This run uses the IHP SG13G2 PDK with a modified .lib file. The gates' delay, capacitance and power values were changed, so the results differ from those of the original IHP SG13G2. The other PDK files (.lef, .gds, wire RC) are unchanged.

$ cat src/rtl/button_bank.sv
// button_bank: per-channel debounce with rise/fall pulses and auto-repeat press strobes
module button_bank #(
  parameter int CHANNELS      = 5,
  parameter int STABLE_CYCLES = 650000,
  parameter int REPEAT_DELAY  = 32500000,
  parameter int REPEAT_PERIOD = 6500000,
  parameter int CNT_W         = 25
) (
  input  logic                clock,
  input  logic                reset,
  input  logic [CHANNELS-1:0] noisy,
  input  logic [CHANNELS-1:0] repeat_en,
  output logic [CHANNELS-1:0] clean,
  output logic [CHANNELS-1:0] rise,
  output logic [CHANNELS-1:0] fall,
  output logic [CHANNELS-1:0] press
);
  typedef enum logic [1:0] {IDLE, DELAY, REPEAT} state_t;
  localparam logic [CNT_W-1:0] STABLE_MAX = CNT_W'(STABLE_CYCLES - 1);
  localparam logic [CNT_W-1:0] DELAY_MAX  = CNT_W'(REPEAT_DELAY - 1);
  localparam logic [CNT_W-1:0] PERIOD_MAX = CNT_W'(REPEAT_PERIOD - 1);
  logic [CHANNELS-1:0] meta, sync;
  always_ff @(posedge clock) begin
    if (reset) begin
      meta <= '0;
      sync <= '0;
    end else begin
      meta <= noisy;
      sync <= meta;
    end
  end
  for (genvar i = 0; i < CHANNELS; i++) begin : g_ch
    logic [CNT_W-1:0] cnt, tmr, tmr_next;
    state_t state, state_next;
    logic clean_q, rise_q, fall_q, press_q;
    logic accept, rise_next, fall_next, leave, rep;
    assign accept    = (sync[i] != clean_q) && (cnt == STABLE_MAX);
    assign rise_next = accept && sync[i];
    assign fall_next = accept && !sync[i];
    // dropping out of repeat wins over a timer expiry in the same cycle
    assign leave     = fall_next || !repeat_en[i];
    always_comb begin
      state_next = state;
      tmr_next   = '0;
      rep        = 1'b0;
      case (state)
        IDLE: state_next = (rise_next && repeat_en[i]) ? DELAY : IDLE;
        DELAY, REPEAT: begin
          rep        = !leave && (tmr == ((state == DELAY) ? DELAY_MAX : PERIOD_MAX));
          state_next = leave ? IDLE : rep ? REPEAT : state;
          tmr_next   = (leave || rep) ? '0 : tmr + 1'b1;
        end
        default: state_next = IDLE;
      endcase
    end
    always_ff @(posedge clock) begin
      if (reset) begin
        cnt     <= '0;
        clean_q <= 1'b0;
        rise_q  <= 1'b0;
        fall_q  <= 1'b0;
        press_q <= 1'b0;
        state   <= IDLE;
        tmr     <= '0;
      end else begin
        cnt     <= (sync[i] == clean_q || accept) ? '0 : cnt + 1'b1;
        clean_q <= accept ? sync[i] : clean_q;
        rise_q  <= rise_next;
        fall_q  <= fall_next;
        press_q <= rise_next || rep;
        state   <= state_next;
        tmr     <= tmr_next;
      end
    end
    assign clean[i] = clean_q;
    assign rise[i]  = rise_q;
    assign fall[i]  = fall_q;
    assign press[i] = press_q;
  end
endmodule

$ cat config.mk
export PLATFORM = ihp-sg13g2
export DESIGN_NAME = button_bank
export DESIGN_NICKNAME = d
export VERILOG_FILES = /design/src/rtl/button_bank.sv
export SDC_FILE = /design/constraint.sdc
export NUM_CORES = 1
export LEC_CHECK = 0
export ABC_AREA = 1
export BUFFER_PORTS_ARGS = -buffer_cell sg13g2_buf_4
export CORE_MARGIN = 30
export CORE_UTILIZATION = 66
export DETAILED_ROUTE_END_ITERATION = 10
export LIB_FILES = /design/modified/sg13g2_stdcell_typ_1p20V_25C.lib
export PLACE_DENSITY = 0.89
export SYNTH_ARGS = -nofsm -noshare
export SYNTH_HDL_FRONTEND = slang
export SYNTH_SLANG_ARGS = --single-unit
$ cat constraint.sdc
create_clock -name clock -period 5.6 [get_ports clock]
set_input_delay 0.28 -clock clock [delete_from_list [all_inputs] [get_ports clock]]
set_output_delay 0.28 -clock clock [all_outputs]
set_load 0.03 [all_outputs]
$ cat ihp-sg13g2_excerpts/config.mk
# Some lines of ihp-sg13g2/config.mk
# The design's config.mk overrides what is set with ?=.
export DONT_USE_CELLS += \
sg13g2_lgcp_1 \
sg13g2_sighold \
sg13g2_slgcp_1 \
sg13g2_dfrbp_2
export IO_PLACER_V ?= Metal2
export IO_PLACER_H ?= Metal3
export MIN_ROUTING_LAYER    ?= Metal2
export MAX_ROUTING_LAYER    ?= Metal5
$ cat ihp-sg13g2_excerpts/tech.lef
# Some lines of ihp-sg13g2/lef/sg13g2_tech.lef
LAYER Metal1
  TYPE ROUTING ;
  DIRECTION HORIZONTAL ;
  PITCH 0.42 ;
  WIDTH 0.16 ;
END Metal1
LAYER Metal2
  TYPE ROUTING ;
  DIRECTION VERTICAL ;
  PITCH 0.48 ;
  WIDTH 0.20 ;
END Metal2
LAYER Metal3
  TYPE ROUTING ;
  DIRECTION HORIZONTAL ;
  PITCH 0.42 ;
  WIDTH 0.20 ;
END Metal3
LAYER Metal4
  TYPE ROUTING ;
  DIRECTION VERTICAL ;
  PITCH 0.48 ;
  WIDTH 0.20 ;
END Metal4
LAYER Metal5
  TYPE ROUTING ;
  DIRECTION HORIZONTAL ;
  PITCH 0.42 ;
  WIDTH 0.20 ;
END Metal5
# Some lines of ihp-sg13g2/lef/sg13g2_stdcell.lef
SITE CoreSite
  CLASS CORE ;
  SIZE 0.48 BY 3.78 ;
END CoreSite
$ cat ihp-sg13g2_excerpts/setRC.tcl
# Some lines of ihp-sg13g2/setRC.tcl
# Resistance in kohm and capacitance in pF, per um of wire. Final timing uses extracted values instead.
set_layer_rc -layer Metal2 -resistance 2.53519E-03 -capacitance 1.69121E-04
set_layer_rc -layer Metal3 -resistance 1.54329E-03 -capacitance 1.82832E-04
set_layer_rc -layer Metal4 -resistance 6.31424E-04 -capacitance 1.66454E-04
set_layer_rc -layer Metal5 -resistance 6.84051E-04 -capacitance 8.57431E-05
set_wire_rc -signal -resistance 2.07259E-03 -capacitance 1.73072E-04
set_wire_rc -clock -resistance 2.48603E-03 -capacitance 1.44812E-04
$ cat ihp-sg13g2_excerpts/modified/cells.lib
/* Modified .lib (not the original IHP SG13G2 values) */
/* An excerpt, not the whole library; the values are the modified ones that the flow read. It holds,
   for a selection of cell families, the type with the most instances after synthesis of the first
   run. Some cells of the worst setup path after synthesis of the first run are included. Delay
   tables are given for some arcs of that path, cut to the rows and columns near its slews and
   loads. The other tables are samples, cut to their first index points. Other cells, attributes and
   tables are omitted. */
/* /design/modified/sg13g2_stdcell_typ_1p20V_25C.lib (modified) */
library (sg13g2_stdcell_typ_1p20V_25C) {
  delay_model : table_lookup;
  capacitive_load_unit (1,pf);
  leakage_power_unit : "1pW";
  time_unit : "1ns";
  voltage_unit : "1V";
  nom_voltage : 1.2;
  power_lut_template (POWER_7x7ds1) {
    variable_1 : input_transition_time;
    variable_2 : total_output_net_capacitance;
  }
  lu_table_template (TIMING_DELAY_7x7ds1) {
    variable_1 : input_net_transition;
    variable_2 : total_output_net_capacitance;
  }
  power_lut_template (passive_POWER_7x1ds1) {
    variable_1 : input_transition_time;
  }
  cell (sg13g2_a21oi_1) {
    area : 9.072;
    cell_leakage_power : 145.386;
    pin (Y) {
      direction : "output";
      function : "!((A1*A2)+B1)";
      timing () {
        related_pin : "A1";
        timing_sense : negative_unate;
        timing_type : combinational;
        cell_rise (TIMING_DELAY_7x7ds1) {
          index_1 ("0.0186, 0.0966, 0.174");
          index_2 ("0.001, 0.0234");
          values ( \
            "0.0408119, 0.155472", \
            "0.0632036, 0.183711", \
            "0.0754608, 0.207453" \
          );
        }
      }
    }
    pin (A1) {
      direction : "input";
      capacitance : 0.00449074;
    }
    pin (A2) {
      direction : "input";
      capacitance : 0.00454374;
    }
    pin (B1) {
      direction : "input";
      capacitance : 0.00428865;
    }
  }
  cell (sg13g2_and2_1) {
    area : 9.072;
    cell_leakage_power : 268.34;
    pin (X) {
      direction : "output";
      function : "(A*B)";
      timing () {
        related_pin : "A";
        timing_sense : positive_unate;
        timing_type : combinational;
        cell_rise (TIMING_DELAY_7x7ds1) {
          index_1 ("0.0186, 0.0966, 0.174");
          index_2 ("0.001, 0.0234");
          values ( \
            "0.052375, 0.106715", \
            "0.0778049, 0.132914", \
            "0.0944927, 0.150254" \
          );
        }
      }
    }
    pin (A) {
      direction : "input";
      capacitance : 0.00325448;
    }
    pin (B) {
      direction : "input";
      capacitance : 0.00324623;
    }
  }
  cell (sg13g2_buf_1) {
    area : 7.2576;
    cell_leakage_power : 243.801;
    pin (X) {
      direction : "output";
      function : "A";
    }
    pin (A) {
      direction : "input";
      capacitance : 0.00278397;
    }
  }
  cell (sg13g2_buf_8) {
    area : 23.5872;
    pin (X) {
      direction : "output";
      function : "A";
      timing () {
        related_pin : "A";
        timing_sense : positive_unate;
        timing_type : combinational;
        cell_rise (TIMING_DELAY_7x7ds1) {
          index_1 ("0.0186, 0.0966");
          index_2 ("0.001, 0.1872");
          values ( \
            "0.0692793, 0.159602", \
            "0.116161, 0.207942" \
          );
        }
      }
    }
    pin (A) {
      direction : "input";
      capacitance : 0.0105359;
    }
  }
  cell (sg13g2_dfrbpq_1) {
    area : 48.9888;
    cell_leakage_power : 750.459;
    pin (Q) {
      direction : "output";
      function : "IQ";
      timing () {
        related_pin : "CLK";
        timing_sense : non_unate;
        timing_type : rising_edge;
        cell_rise (TIMING_DELAY_7x7ds1) {
          index_1 ("0.0186, 0.0966");
          index_2 ("0.001, 0.0234, 0.039");
          values ( \
            "0.181322, 0.257005, 0.307252", \
            "0.224904, 0.301254, 0.351635" \
          );
        }
      }
    }
    pin (CLK) {
      direction : "input";
      capacitance : 0.00290816;
      internal_power () {
        rise_power (passive_POWER_7x1ds1) {
          index_1 ("0.0186, 0.0966");
          values ( \
            "0.0128143, 0.0123662" \
          );
        }
      }
    }
    pin (D) {
      direction : "input";
      capacitance : 0.0014906;
    }
    pin (RESET_B) {
      direction : "input";
      capacitance : 0.00534099;
    }
    ff (IQ,IQN) {
      clear : "RESET_B'";
      clocked_on : "CLK";
      next_state : "D";
    }
  }
  cell (sg13g2_inv_1) {
    area : 5.4432;
    cell_leakage_power : 93.2447;
    pin (Y) {
      direction : "output";
      function : "!(A)";
      timing () {
        related_pin : "A";
        timing_sense : negative_unate;
        timing_type : combinational;
        cell_fall (TIMING_DELAY_7x7ds1) {
          index_1 ("0.0186, 0.0966");
          index_2 ("0.001, 0.0234, 0.039");
          values ( \
            "0.0151117, 0.0548326, 0.0810221", \
            "0.03016, 0.089566, 0.118166" \
          );
        }
      }
      internal_power () {
        related_pin : "A";
        rise_power (POWER_7x7ds1) {
          index_1 ("0.0186, 0.0966, 0.174");
          index_2 ("0.001, 0.0234, 0.039");
          values ( \
            "0.0018676, 0.00240161, 0.00239427", \
            "0.00186704, 0.00210435, 0.00219864", \
            "0.00209272, 0.00203583, 0.0020928" \
          );
        }
      }
    }
    pin (A) {
      direction : "input";
      capacitance : 0.00341227;
    }
  }
  cell (sg13g2_nand2_1) {
    area : 7.2576;
    cell_leakage_power : 151.117;
    pin (Y) {
      direction : "output";
      function : "!(A*B)";
    }
    pin (A) {
      direction : "input";
      capacitance : 0.00346312;
    }
    pin (B) {
      direction : "input";
      capacitance : 0.00357374;
    }
  }
  cell (sg13g2_nand2_2) {
    area : 10.8864;
    pin (Y) {
      direction : "output";
      function : "!(A*B)";
      timing () {
        related_pin : "A";
        timing_sense : negative_unate;
        timing_type : combinational;
        cell_fall (TIMING_DELAY_7x7ds1) {
          index_1 ("0.0186, 0.0966, 0.174");
          index_2 ("0.001, 0.0468");
          values ( \
            "0.0344212, 0.159324", \
            "0.0603436, 0.210657", \
            "0.0749697, 0.255245" \
          );
        }
      }
    }
    pin (A) {
      direction : "input";
      capacitance : 0.00670994;
    }
    pin (B) {
      direction : "input";
      capacitance : 0.00685576;
    }
  }
  cell (sg13g2_nor2_1) {
    area : 7.2576;
    cell_leakage_power : 150.092;
    pin (Y) {
      direction : "output";
      function : "!(A+B)";
      internal_power () {
        related_pin : "B";
        rise_power (POWER_7x7ds1) {
          index_1 ("0.0186, 0.0966, 0.174");
          index_2 ("0.001, 0.0234, 0.039");
          values ( \
            "0.00309172, 0.00367, 0.00367347", \
            "0.00297626, 0.00331942, 0.00336858", \
            "0.00318954, 0.0032888, 0.00331515" \
          );
        }
      }
    }
    pin (A) {
      direction : "input";
      capacitance : 0.00319271;
    }
    pin (B) {
      direction : "input";
      capacitance : 0.00306501;
    }
  }
  cell (sg13g2_nor2b_2) {
    area : 12.7008;
    pin (Y) {
      direction : "output";
      function : "!(A+!B_N)";
      timing () {
        related_pin : "B_N";
        timing_sense : positive_unate;
        timing_type : combinational;
        cell_rise (TIMING_DELAY_7x7ds1) {
          index_1 ("0.0186, 0.0966");
          index_2 ("0.001, 0.0468");
          values ( \
            "0.069916, 0.190444", \
            "0.10376, 0.224393" \
          );
        }
      }
    }
    pin (A) {
      direction : "input";
      capacitance : 0.00595523;
    }
    pin (B_N) {
      direction : "input";
      capacitance : 0.00281449;
    }
  }
  cell (sg13g2_o21ai_1) {
    area : 9.072;
    cell_leakage_power : 305.202;
    pin (Y) {
      direction : "output";
      function : "!((A1+A2)*B1)";
      timing () {
        related_pin : "A1";
        timing_sense : negative_unate;
        timing_type : combinational;
        cell_rise (TIMING_DELAY_7x7ds1) {
          index_1 ("0.0186, 0.0966, 0.174");
          index_2 ("0.001, 0.0234, 0.039");
          values ( \
            "0.0648363, 0.216918, 0.321054", \
            "0.0924879, 0.248351, 0.352762", \
            "0.110467, 0.275252, 0.380045" \
          );
        }
      }
    }
    pin (A1) {
      direction : "input";
      capacitance : 0.00404586;
    }
    pin (A2) {
      direction : "input";
      capacitance : 0.00400872;
    }
    pin (B1) {
      direction : "input";
      capacitance : 0.00385156;
    }
  }
  cell (sg13g2_tiehi) {
    area : 7.2576;
    cell_leakage_power : 77.2279;
    pin (L_HI) {
      direction : "output";
      function : "1";
    }
  }
  cell (sg13g2_xnor2_1) {
    area : 14.5152;
    cell_leakage_power : 276.569;
    pin (Y) {
      direction : "output";
      function : "!(A^B)";
      timing () {
        related_pin : "A";
        timing_sense : non_unate;
        timing_type : combinational;
        cell_rise (TIMING_DELAY_7x7ds1) {
          index_1 ("0.0186, 0.0966, 0.174");
          index_2 ("0.001, 0.0234");
          values ( \
            "0.069083, 0.236747", \
            "0.104061, 0.2776", \
            "0.12579, 0.312886" \
          );
        }
      }
    }
    pin (A) {
      direction : "input";
      capacitance : 0.00860134;
    }
    pin (B) {
      direction : "input";
      capacitance : 0.00778511;
    }
  }
}
Results with the modified .lib:
=== Use of the excerpt's cells after synthesis of the first run ===
{| class="wikitable"
|+ Cells by type
! cell !! number !! area (sq um)
|-
| nor2_1 || 382 || 2772.4
|-
| inv_1 || 336 || 1828.9
|-
| dfrbpq_1 || 290 || 14206.8
|-
| nand2_1 || 82 || 595.1
|-
| buf_1 || 46 || 333.8
|-
| nand2_2 || 36 || 391.9
|-
| a21oi_1 || 31 || 281.2
|-
| and2_1 || 23 || 208.7
|-
| xnor2_1 || 11 || 159.7
|-
| nor2b_2 || 9 || 114.3
|-
| o21ai_1 || 5 || 45.4
|-
| buf_8 || 1 || 23.6
|-
| tiehi || 1 || 7.3
|-
| other types (13) || 521 || 5446.8
|-
| all cells || 1774 || 26415.8
|}

=== Cell delays on the worst setup path before layout of the first run ===
No wires, ideal clock.

* Path type: register -> register
* Launch clock arrival: 0.0000 ns

{| class="wikitable"
|+ Arcs
! cell !! pins !! edges !! input slew (ns) !! fanout !! load (pF) !! arc delay (ns)
|-
| dfrbpq_1 || CLK->Q || rise->rise || 0.0000 || 3 || 0.0132 || 0.2119
|-
| nand2_2 || A->Y || rise->fall || 0.0740 || 2 || 0.0091 || 0.0780
|-
| nor2_2 || B->Y || fall->rise || 0.0604 || 3 || 0.0097 || 0.0636
|-
| inv_1 || A->Y || rise->fall || 0.0574 || 1 || 0.0057 || 0.0330
|-
| nor2_2 || B->Y || fall->rise || 0.0238 || 3 || 0.0095 || 0.0522
|-
| and2_1 || A->X || rise->rise || 0.0513 || 1 || 0.0107 || 0.0867
|-
| buf_8 || A->X || rise->rise || 0.0450 || 6 || 0.0245 || 0.0966
|-
| nand2_2 || A->Y || rise->fall || 0.0334 || 2 || 0.0087 || 0.0610
|-
| nor3_2 || C->Y || fall->rise || 0.0567 || 4 || 0.0166 || 0.1148
|-
| nand2_2 || A->Y || rise->fall || 0.1265 || 3 || 0.0116 || 0.1033
|-
| nor4_2 || D->Y || fall->rise || 0.0792 || 3 || 0.0131 || 0.1376
|-
| nand2_2 || A->Y || rise->fall || 0.1549 || 3 || 0.0120 || 0.1127
|-
| nor4_2 || D->Y || fall->rise || 0.0861 || 3 || 0.0131 || 0.1396
|-
| nand2_2 || A->Y || rise->fall || 0.1566 || 3 || 0.0115 || 0.1116
|-
| nor3_2 || C->Y || fall->rise || 0.0850 || 3 || 0.0092 || 0.0925
|-
| nor2b_2 || B_N->Y || rise->rise || 0.0910 || 2 || 0.0063 || 0.1152
|-
| nor2_1 || B->Y || rise->fall || 0.0547 || 1 || 0.0030 || 0.0333
|-
| nor2b_1 || A->Y || fall->rise || 0.0257 || 1 || 0.0015 || 0.0358
|}

* Arrival time: 1.6798 ns
* Data required time: 5.4623 ns
* Setup slack: 3.7825 ns

Results with the modified .lib:
==> results.ini, run 1 <==
[power_and_ir_drop]
swShare_pct=12.5
comb_power_share_pct=0.9
vdd_drop_max_v=0.00331
p_sw_mw=0.682
power_frac_seq_pct=59.9
p_leak_nw=1040
p_per_area_nw_per_um2=175
p_clk_share_pct=39.2
p_int_mw=4.75

[run]
maxCapViolCount=0

[detailed_routing]
drt_first_pass_iters=5
avgViaCountPerCell=5.55
post-route-drc-count=0
vias=11900
totalWireLength_um=40900
antenna_left=0
initialDrtViolationCount=847
wl_per_cell_um=19.1

[yosys]
yosys-top-cells-area=dfrbpq_1 54%, nor2_1 10%, nor3_1 10%, inv_1 6.9%, nor4_1 2.5%
synth_seq_cells=290
yosysTopAreaCellShare_pct=53.8
synth_area_leader_cell=dfrbpq_1
netlist_area_um2=26400
yosys_warnings=1
ys_seq_area_share_pct=53.8
synth.distinct_cells=26
syn_inst=1774
avgSynthCellArea_um2=14.9

[global_routing]
grt_start_max_net_pins=9
antenna_found_initial=0
grt_pass1_vias=11700
grt_pass1_wl_um=68500
grt_util_all_layers_pct=7.90
grt_overflow_total=0

[cells_and_area]
diodes=0
multiInputGateArea_um2=9990
area_growth_pct=17.4
regArea_um2=14200
num-fill-cells=1595
final_layout_size_suffix_gt1_share_pct=8.89
fin_nets=2148

[placement]
place.gp.congestion=0.488
hpwl_um=31000
pre_cts_slack_ns=3.49
portBuffers=31

[setup_path]
arrival_ns=2.46
timing.rr.end=g_ch[1].tmr[17]
r2r_slack_ns=3.42
critPathKind=flip-flop to flip-flop
r2r_cells=15
end_kind=flip-flop
cp-start-kind=flip-flop
crit_required_ns=5.88
regToRegStartpoint=g_ch[1].cnt[0]
cp_max_fo=8

[floorplanning]
tap_cells=0
die_h_um=260
core_region_area_um2=39200
start_util_pct=67.3
dieArea_um2=67600
die_x_um=260
rows=52
pin_count=32

[sta]
whs_ns=0.0693
period_minus_slack_ns=2.18
skew_ns=0.0135
min_period_over_period_pct=38.9
relSlewSlack_pct=87.0
worst_slack_ns=3.42
tightest_slew_ns=0.325
grt_setup_unrepaired=false
final_max_slew_viol_count=0
max_freq_mhz=459
drv_fanout=0
hold_violations=0
setup_viol=0
finalSetupTns_ns=0

[hold_path]
hold_depth=3
holdPathEnd=g_ch[1].state[0]
hp-class=primary input to flip-flop
hold_start=repeat_en[1]

[clock_network]
post_cts.repair.setup_buffers=0
cts_buffer_depth=3
cts_tree=done
numCtsBuffers=46
clk_latency_ns=0.43
htree_levels=3
clock-sinks=290
clk_pin_slew_ns=0.03
cts_root_buf=buf_8

[status]
status=finished clean

Yosys cell counts:
| master | number |
|---|---|
| xnor2_1 | 11 |
| nor3_2 | 16 |
| nand3b_1 | 2 |
| nor3_1 | 303 |
| nand4_1 | 30 |
| o21ai_1 | 5 |
| inv_1 | 336 |
| dfrbpq_1 | 290 |
| nor4_2 | 30 |
| inv_2 | 4 |
| a21oi_1 | 31 |
| nor2_2 | 14 |
| buf_8 | 1 |
| and3_1 | 7 |
| nand3_1 | 28 |
| buf_1 | 46 |
| nand2_2 | 36 |
| nand2_1 | 82 |
| tiehi | 1 |
| nor2b_2 | 9 |
| and4_1 | 1 |
| and2_1 | 23 |
| a22oi_1 | 2 |
| nor2b_1 | 24 |
| nor2_1 | 382 |
| nor4_1 | 60 |
routing by layer:
metal | GRT usage, % | wire (um) | vias up
Metal5 | 0 | 5 | -
Metal4 | 0.176 | 1400 | 2
Metal3 | 10.6 | 15500 | 284
Metal2 | 22.0 | 24000 | 5217
Metal1 | - | - | 6360
kinds of logic after synthesis:
group                  Yosys count  share of synthesized area, %
AO/OA/AOI/OAI                   38                          1.32
flip-flops                     290                          53.8
XOR/XNOR                        11                         0.604
other                            1                        0.0275
buffers and inverters          387                          8.39
AND/OR/NAND/NOR               1047                          35.9
flip-flops by register name, summed over array words and instances, names as in the netlist:
register,flops
g_ch.fall_q,5
g_ch.clean_q,5
sync,5
g_ch.cnt,125
g_ch.state,10
meta,5
g_ch.press_q,5
g_ch.tmr,125
g_ch.rise_q,5
timing repair:
action                                 CTS  global route
gates resized for setup                  0             0
setup endpoints to repair                0             0
hold buffers                             4             1
endpoints found under the hold margin    4             1
per-stage QoR:
| stage | total power [mW] | util, % | instance area, um^2 | std cells |
|---|---|---|---|---|
| CTS | 5.45 | 79.0 | 31000 | 2137 |
| global placement | 3.33 | 73.5 | 28900 | 2083 |
| detailed placement | 3.33 | 73.5 | 28900 | 2083 |
| floorplan | 3.32 | - | 28500 | 2063 |
| finish | 5.44 | 79.0 | 31000 | 2138 |
| global route | 5.53 | 79.0 | 31000 | 2138 |
power groups by stage:
stage / registers, mW / logic (mW) / clock network [mW]
final: 3.26 / 0.0506 / 2.13
after floorplan: 3.29 / 0.0321 / 0
after global routing: 3.25 / 0.0575 / 2.22
after detailed placement: 3.29 / 0.0428 / 0
after global placement: 3.29 / 0.0426 / 0
after CTS: 3.25 / 0.0453 / 2.15
layout by cell type (no fill, tap or decap), types with 31 or more instances in the layout:
cell type / instances
a21oi_1: 31
nor4_1: 60
nand2_1: 82
buf_16: 41
inv_1: 336
nor3_1: 303
nand2_2: 36
dfrbpq_1: 290
nor2_1: 382
tiehi: 290
buf_4: 31
buf_1: 36
cell type report:
type,count,share of cell area (%)
flip-flops and latches,290,45.8
multi-input cells,1096,32.2
tie cells,290,6.78
clock buffers,50,6.68
inverters,340,5.99
repair buffers,72,2.56
worst max-delay path by stage:
stage,startpoint,end,slack (ns)
after global routing,g_ch[0].cnt[0],g_ch[0].cnt[21],3.22
after CTS,g_ch[2].cnt[0],g_ch[2].tmr[11],3.46
after detailed placement,g_ch[1].cnt[0],g_ch[1].tmr[15],3.49
after global placement,g_ch[1].cnt[0],g_ch[1].tmr[15],3.60
after floorplan,g_ch[2].tmr[0],g_ch[2].tmr[23],3.78
final,g_ch[1].cnt[0],g_ch[1].tmr[17],3.42
critical path, stage by stage (launching register included):
cell	delay (ns)
dfrbpq_1	0.24
nand2_2	0.09
nor2_2	0.08
inv_1	0.04
nor2_2	0.08
inv_2	0.04
nor3_1	0.08
nand4_1	0.31
nor2_1	0.14
nor2_1	0.05
inv_1	0.06
nor2_1	0.06
nand2_1	0.18
buf_1	0.23
buf_1	0.26
nor3_1	0.09
Note: power is estimated with default switching activity, not from simulation.
==> inputs of run 2 (changes only) <==
--- a/config.mk
+++ b/config.mk
@@ -8,10 +8,10 @@
 export ABC_AREA = 1
 export BUFFER_PORTS_ARGS = -buffer_cell sg13g2_buf_4
 export CORE_MARGIN = 30
-export CORE_UTILIZATION = 66
+export CORE_UTILIZATION = 56
 export DETAILED_ROUTE_END_ITERATION = 10
 export LIB_FILES = /design/modified/sg13g2_stdcell_typ_1p20V_25C.lib
-export PLACE_DENSITY = 0.89
+export PLACE_DENSITY = 0.81
 export SYNTH_ARGS = -nofsm -noshare
 export SYNTH_HDL_FRONTEND = slang
 export SYNTH_SLANG_ARGS = --single-unit
==> constraint.sdc (replaced) <==
create_clock -name clock -period 1.87 [get_ports clock]
set_input_delay 0.0935 -clock clock [delete_from_list [all_inputs] [get_ports clock]]
set_output_delay 0.0935 -clock clock [all_outputs]
set_load 0.03 [all_outputs]
Results with the modified .lib:
==> results.ini, run 2 (same netlist as run 1, synthesis figures left out) <==
[detailed_routing]
initialDrtViolationCount=752
wl_per_cell_um=19.6
post-route-drc-count=0
antenna_left=0
totalWireLength_um=46900
vias=13100
avgViaCountPerCell=5.49
drt_first_pass_iters=5

[setup_path]
crit_required_ns=2.14
timing.rr.end=g_ch[4].cnt[24]
critPathKind=flip-flop to flip-flop
regToRegStartpoint=g_ch[4].cnt[0]
r2r_cells=13
r2r_slack_ns=-0.14
worstSetupEndpoint=g_ch[4].cnt[24]
cp_max_fo=3
arrival_ns=2.28
cp_slowest_cell=dfrbpq_2
cp-start-kind=flip-flop
crit_start=g_ch[4].cnt[0]
critPathMaxStageDelay_ns=0.24
crit_chain=nand2_2, nor4_2, nand2_2, nor4_2, nand2_2, nor4_2, buf_2, nand2_2, nor4_2, nand2_2, nor4_2, nor2b_1, nor3_2
end_kind=flip-flop

[cells_and_area]
fin_nets=2400
mostFrequentLayoutCells=348 x nor2_1, 313 x inv_1, 290 x tiehi, 267 x dfrbpq_1, 266 x nor3_1
fin_area_um2=33800
layout_commonest_cell=nor2_1
area_growth_pct=28.1
final_cells=2390
num-fill-cells=2050
final_util_pct=72.5
top_regs=g_ch.cnt x125, g_ch.tmr x125, g_ch.state x10
diodes=0
final_layout_size_suffix_gt1_share_pct=16.2

[placement]
hpwl_um=31200
dp.cells=2143
dpl_cell_area_um2=29300
pre_cts_slack_ns=-0.105
place.gp.congestion=0.487
portBuffers=31

[power_and_ir_drop]
comb_power_share_pct=1.0
vdd_drop_max_v=0.00806
p_int_mw=14.2
p_per_area_nw_per_um2=483
p_leak_nw=1490
p_clk_share_pct=39.3
power_frac_seq_pct=59.6
total_power_mw=16.3
swShare_pct=12.8
p_sw_mw=2.10

[floorplanning]
core_region_area_um2=46600
start_util_pct=56.6
dieArea_um2=76800
pin_count=32
die_h_um=277
tap_cells=0
die_x_um=277
rows=57

[sta]
drv_fanout=0
final_max_slew_viol_count=0
skew_ns=0.0148
tightest_slew_ns=0.258
max_freq_mhz=497
hold_violations=0
period_minus_slack_ns=2.01
min_period_over_period_pct=108
worst_slack_ns=-0.143
grt_setup_unrepaired=true
relSlewSlack_pct=89.7
setup_viol=22

[run]
maxCapViolCount=0

[status]
violations=negative setup slack
status=complete, but fails checks

[global_routing]
antenna_found_initial=0
grt_start_max_net_pins=9
grt_pass1_vias=12600
grt_overflow_total=0
grt_util_all_layers_pct=7.67
grt_pass1_wl_um=74200

[clock_network]
htree_levels=3
clk_latency_ns=0.44
cts_tree=done
cts_buffer_depth=3
clk_pin_slew_ns=0.03
cts_root_buf=buf_8
clock-sinks=290
numCtsBuffers=46

[hold_path]
hp-class=flip-flop to flip-flop

-- run 2: changes by cell type in the layout (fill, tap and decap cells not counted), sizes merged --
cell / before / now
buf: 117 / 363
dlygate4sd3: 5 / 11
-- run 2: worst min path at each step --
stage / slack (ns) / from / cells after the start / endpoint
2_1_floorplan: 0.18 / noisy[0] / 1 / meta[0]
3_3_place_gp: 0.26 / noisy[3] / 2 / meta[3]
3_5_place_dp: 0.26 / noisy[3] / 2 / meta[3]
4_1_cts: 0.29 / noisy[3] / 3 / meta[3]
5_1_grt: 0.29 / noisy[2] / 3 / meta[2]
6_report: 0.29 / meta[2] / 1 / sync[2]
-- run 2: repair_timing --
action / CTS / global route
pin swaps: 40 / 80
hold buffers: 11 / 0
endpoints found under the setup margin: 57 / 166
setup buffers: 155 / 73
endpoints found under the hold margin: 21 / 0
gates resized for setup: 33 / 173
-- run 2: power by group through the flow --
| stage | Combinational (mW) | Clock, mW | Sequential [mW] |
|---|---|---|---|
| after detailed placement | 0.134 | 0 | 9.85 |
| final | 0.170 | 6.43 | 9.75 |
| after CTS | 0.154 | 6.48 | 9.74 |
| after global placement | 0.132 | 0 | 9.85 |
| after global routing | 0.193 | 6.70 | 9.74 |
| after floorplan | 0.0957 | 0 | 9.85 |
-- run 2: final cells by class --
class	count	area (um^2)	share of cell area, %
Sequential cell	290	14200	42.1
Multi-Input combinational cell	1096	10700	31.5
Tie cell	290	2100	6.22
Clock buffer	50	2070	6.13
Timing Repair Buffer	324	2830	8.36
Inverter	340	1900	5.63
-- run 2: layer usage --
| layer | GRT usage [%] | wire length [um] | vias to the layer above |
|---|---|---|---|
| Metal1 | - | - | 6883 |
| Metal3 | 10.6 | 17300 | 403 |
| Metal2 | 21.0 | 27700 | 5834 |
| Metal4 | 0.213 | 1950 | 0 |
| Metal5 | 0 | 0 | - |
-- run 2: metrics by stage --
step | hold slack (ns) | TNS, ns
final | 0.287 | -1.07
after detailed placement | 0.265 | -0.960
after global placement | 0.264 | 0
after global routing | 0.286 | -7.46
after CTS | 0.288 | -0.251
after floorplan | 0.183 | 0
-- run 2: critical path, delay by kind of cell (launching register included) --
family	cells	cell delay [ns]
simple gates	12	1.47
buf+inv	1	0.15
flops	1	0.24
==> inputs of run 3 (changes only) <==
--- a/config.mk
+++ b/config.mk
@@ -8,10 +8,11 @@
 export ABC_AREA = 1
 export BUFFER_PORTS_ARGS = -buffer_cell sg13g2_buf_4
 export CORE_MARGIN = 30
-export CORE_UTILIZATION = 56
+export CORE_UTILIZATION = 57
+export CTS_BUF_LIST = sg13g2_buf_8
 export DETAILED_ROUTE_END_ITERATION = 10
 export LIB_FILES = /design/modified/sg13g2_stdcell_typ_1p20V_25C.lib
-export PLACE_DENSITY = 0.81
+export PLACE_DENSITY = 0.82
 export SYNTH_ARGS = -nofsm -noshare
 export SYNTH_HDL_FRONTEND = slang
 export SYNTH_SLANG_ARGS = --single-unit
Results with the modified .lib:
==> results.ini, run 3 (same netlist as run 1, synthesis figures left out) <==
[status]
status=complete, but fails checks
violations=negative setup slack

[sta]
tightest_slew_ns=0.260
whs_ns=0.290
max_freq_mhz=517
skew_ns=0.0194
hold_violations=0
relSlewSlack_pct=89.6
drv_fanout=0
period_minus_slack_ns=1.93
final_max_slew_viol_count=0
min_period_over_period_pct=103
worst_slack_ns=-0.0640
setup_viol=16
grt_setup_unrepaired=true

[detailed_routing]
totalWireLength_um=44200
avgViaCountPerCell=5.43
antenna_left=0
wl_metal2_um=25200
metal3_length_um=16800
initialDrtViolationCount=773
post-route-drc-count=0
wl_metal4_um=2200
routed.top_layer=Metal5
wl_per_cell_um=18.7
vias=12900
drt_first_pass_iters=4

[floorplanning]
die_x_um=275
pin_count=32
core_region_area_um2=45400
rows=56
die_h_um=275
tap_cells=0
dieArea_um2=75800
start_util_pct=58.2

[power_and_ir_drop]
p_per_area_nw_per_um2=425
vdd_drop_max_v=0.00898
p_leak_nw=1410

[setup_path]
crit_required_ns=2.11
critPathKind=flip-flop to flip-flop
critPathMaxStageDelay_ns=0.23
crit_chain=nand2_2, nor4_2, nand2_2, nor4_2, nand2_2, nor4_2, buf_2, nand2_2, nor4_2, nand2_1, nor4_2, nor2b_1, nor3_2
cp_common_cell=nor4_2
arrival_ns=2.17
cp_slowest_cell=dfrbpq_2
cp-start-kind=flip-flop
cp_max_fo=3
end_kind=flip-flop

[clock_network]
clock-sinks=290
numCtsBuffers=46
cts_root_buf=buf_8
cts_buffer_depth=3
cts_tree=done
htree_levels=3
clk_latency_ns=0.39
clk_pin_slew_ns=0.04

[global_routing]
grt_start_max_net_pins=9
grt_overflow_total=0
grt_pass1_wl_um=70400
antenna_found_initial=0
grt_pass1_vias=12300
grt_util_all_layers_pct=7.19

[cells_and_area]
num-fill-cells=2032
top_regs=g_ch.cnt x125, g_ch.tmr x125, g_ch.state x10
diodes=0
layout_commonest_cell=nor2_1
fin_nets=2377
final_util_pct=72.2
mostFrequentLayoutCells=343 x nor2_1, 318 x inv_1, 290 x tiehi, 268 x dfrbpq_1, 265 x nor3_1
final_layout_size_suffix_gt1_share_pct=16.5
area_growth_pct=24.2

[placement]
hpwl_um=30600
place.gp.congestion=0.488
portBuffers=31

[run]
maxCapViolCount=0

[hold_path]
hp-class=flip-flop to flip-flop

[run 3: path summary, 6_finish.rpt]
check / start / endpoint / slack [ns] / depth (start not counted)
hold / removal: meta[3] / sync[3] / 0.29 / 1
setup / recovery: g_ch[4].cnt[1] / g_ch[4].cnt[24] / -0.06 / 13
hold reg to reg: meta[3] / sync[3] / 0.29 / 1
setup reg to reg: g_ch[4].cnt[1] / g_ch[4].cnt[24] / -0.06 / 13
[run 3: report_power, final]
part	internal (mW)	total [mW]	switching [mW]
Combinational	0.0491	0.165	0.116
Clock	2.45	4.05	1.61
Sequential	9.72	9.73	0.00617
[run 3: metal layers]
| metal | track usage [%] | vias up |
|---|---|---|
| Metal1 | - | 6828 |
| Metal2 | 19.1 | 5647 |
| Metal3 | 10.4 | 385 |
| Metal4 | 0.242 | 2 |
| Metal5 | 0 | - |
[run 3: area by class of cell]
cell class / count / area, um^2 / area share (%)
repair buffers: 301 / 2660 / 8.11
multi-input cells: 1096 / 10700 / 32.7
tie cells: 290 / 2100 / 6.42
clock inverters: 1 / 10.9 / 0.0332
inverters: 340 / 1890 / 5.76
clock buffers: 49 / 1160 / 3.52
flip-flops and latches: 290 / 14200 / 43.4
[run 3: worst max-delay path, delay by kind of cell, from the launching register on]
family	cells	cell delay, ns
flip-flops	1	0.23
buffers and inverters	1	0.15
AND/OR/NAND/NOR	12	1.40
[run 3: timing repair]
action / in CTS / in global routing
endpoints found under the hold margin: 17 / 0
pin swaps: 33 / 89
gates resized for setup: 25 / 185
endpoints found under the setup margin: 24 / 170
hold buffers: 11 / 0
setup buffers: 98 / 89
[run 3: through the flow]
| step | instances | instance area, um^2 | setup slack, ns | power, mW | TNS, ns |
|---|---|---|---|---|---|
| 2_1_floorplan | 2063 | 28500 | 0.0525 | 9.94 | 0 |
| 3_3_place_gp | 2142 | 29300 | 0.0287 | 9.98 | 0 |
| 3_5_place_dp | 2142 | 29300 | -0.0812 | 9.98 | -0.457 |
| 4_1_cts | 2301 | 31500 | -0.0153 | 14.0 | -0.0232 |
| 5_1_grt | 2367 | 32800 | -0.224 | 14.2 | -6.56 |
| 6_report | 2367 | 32800 | -0.0640 | 13.9 | -0.572 |
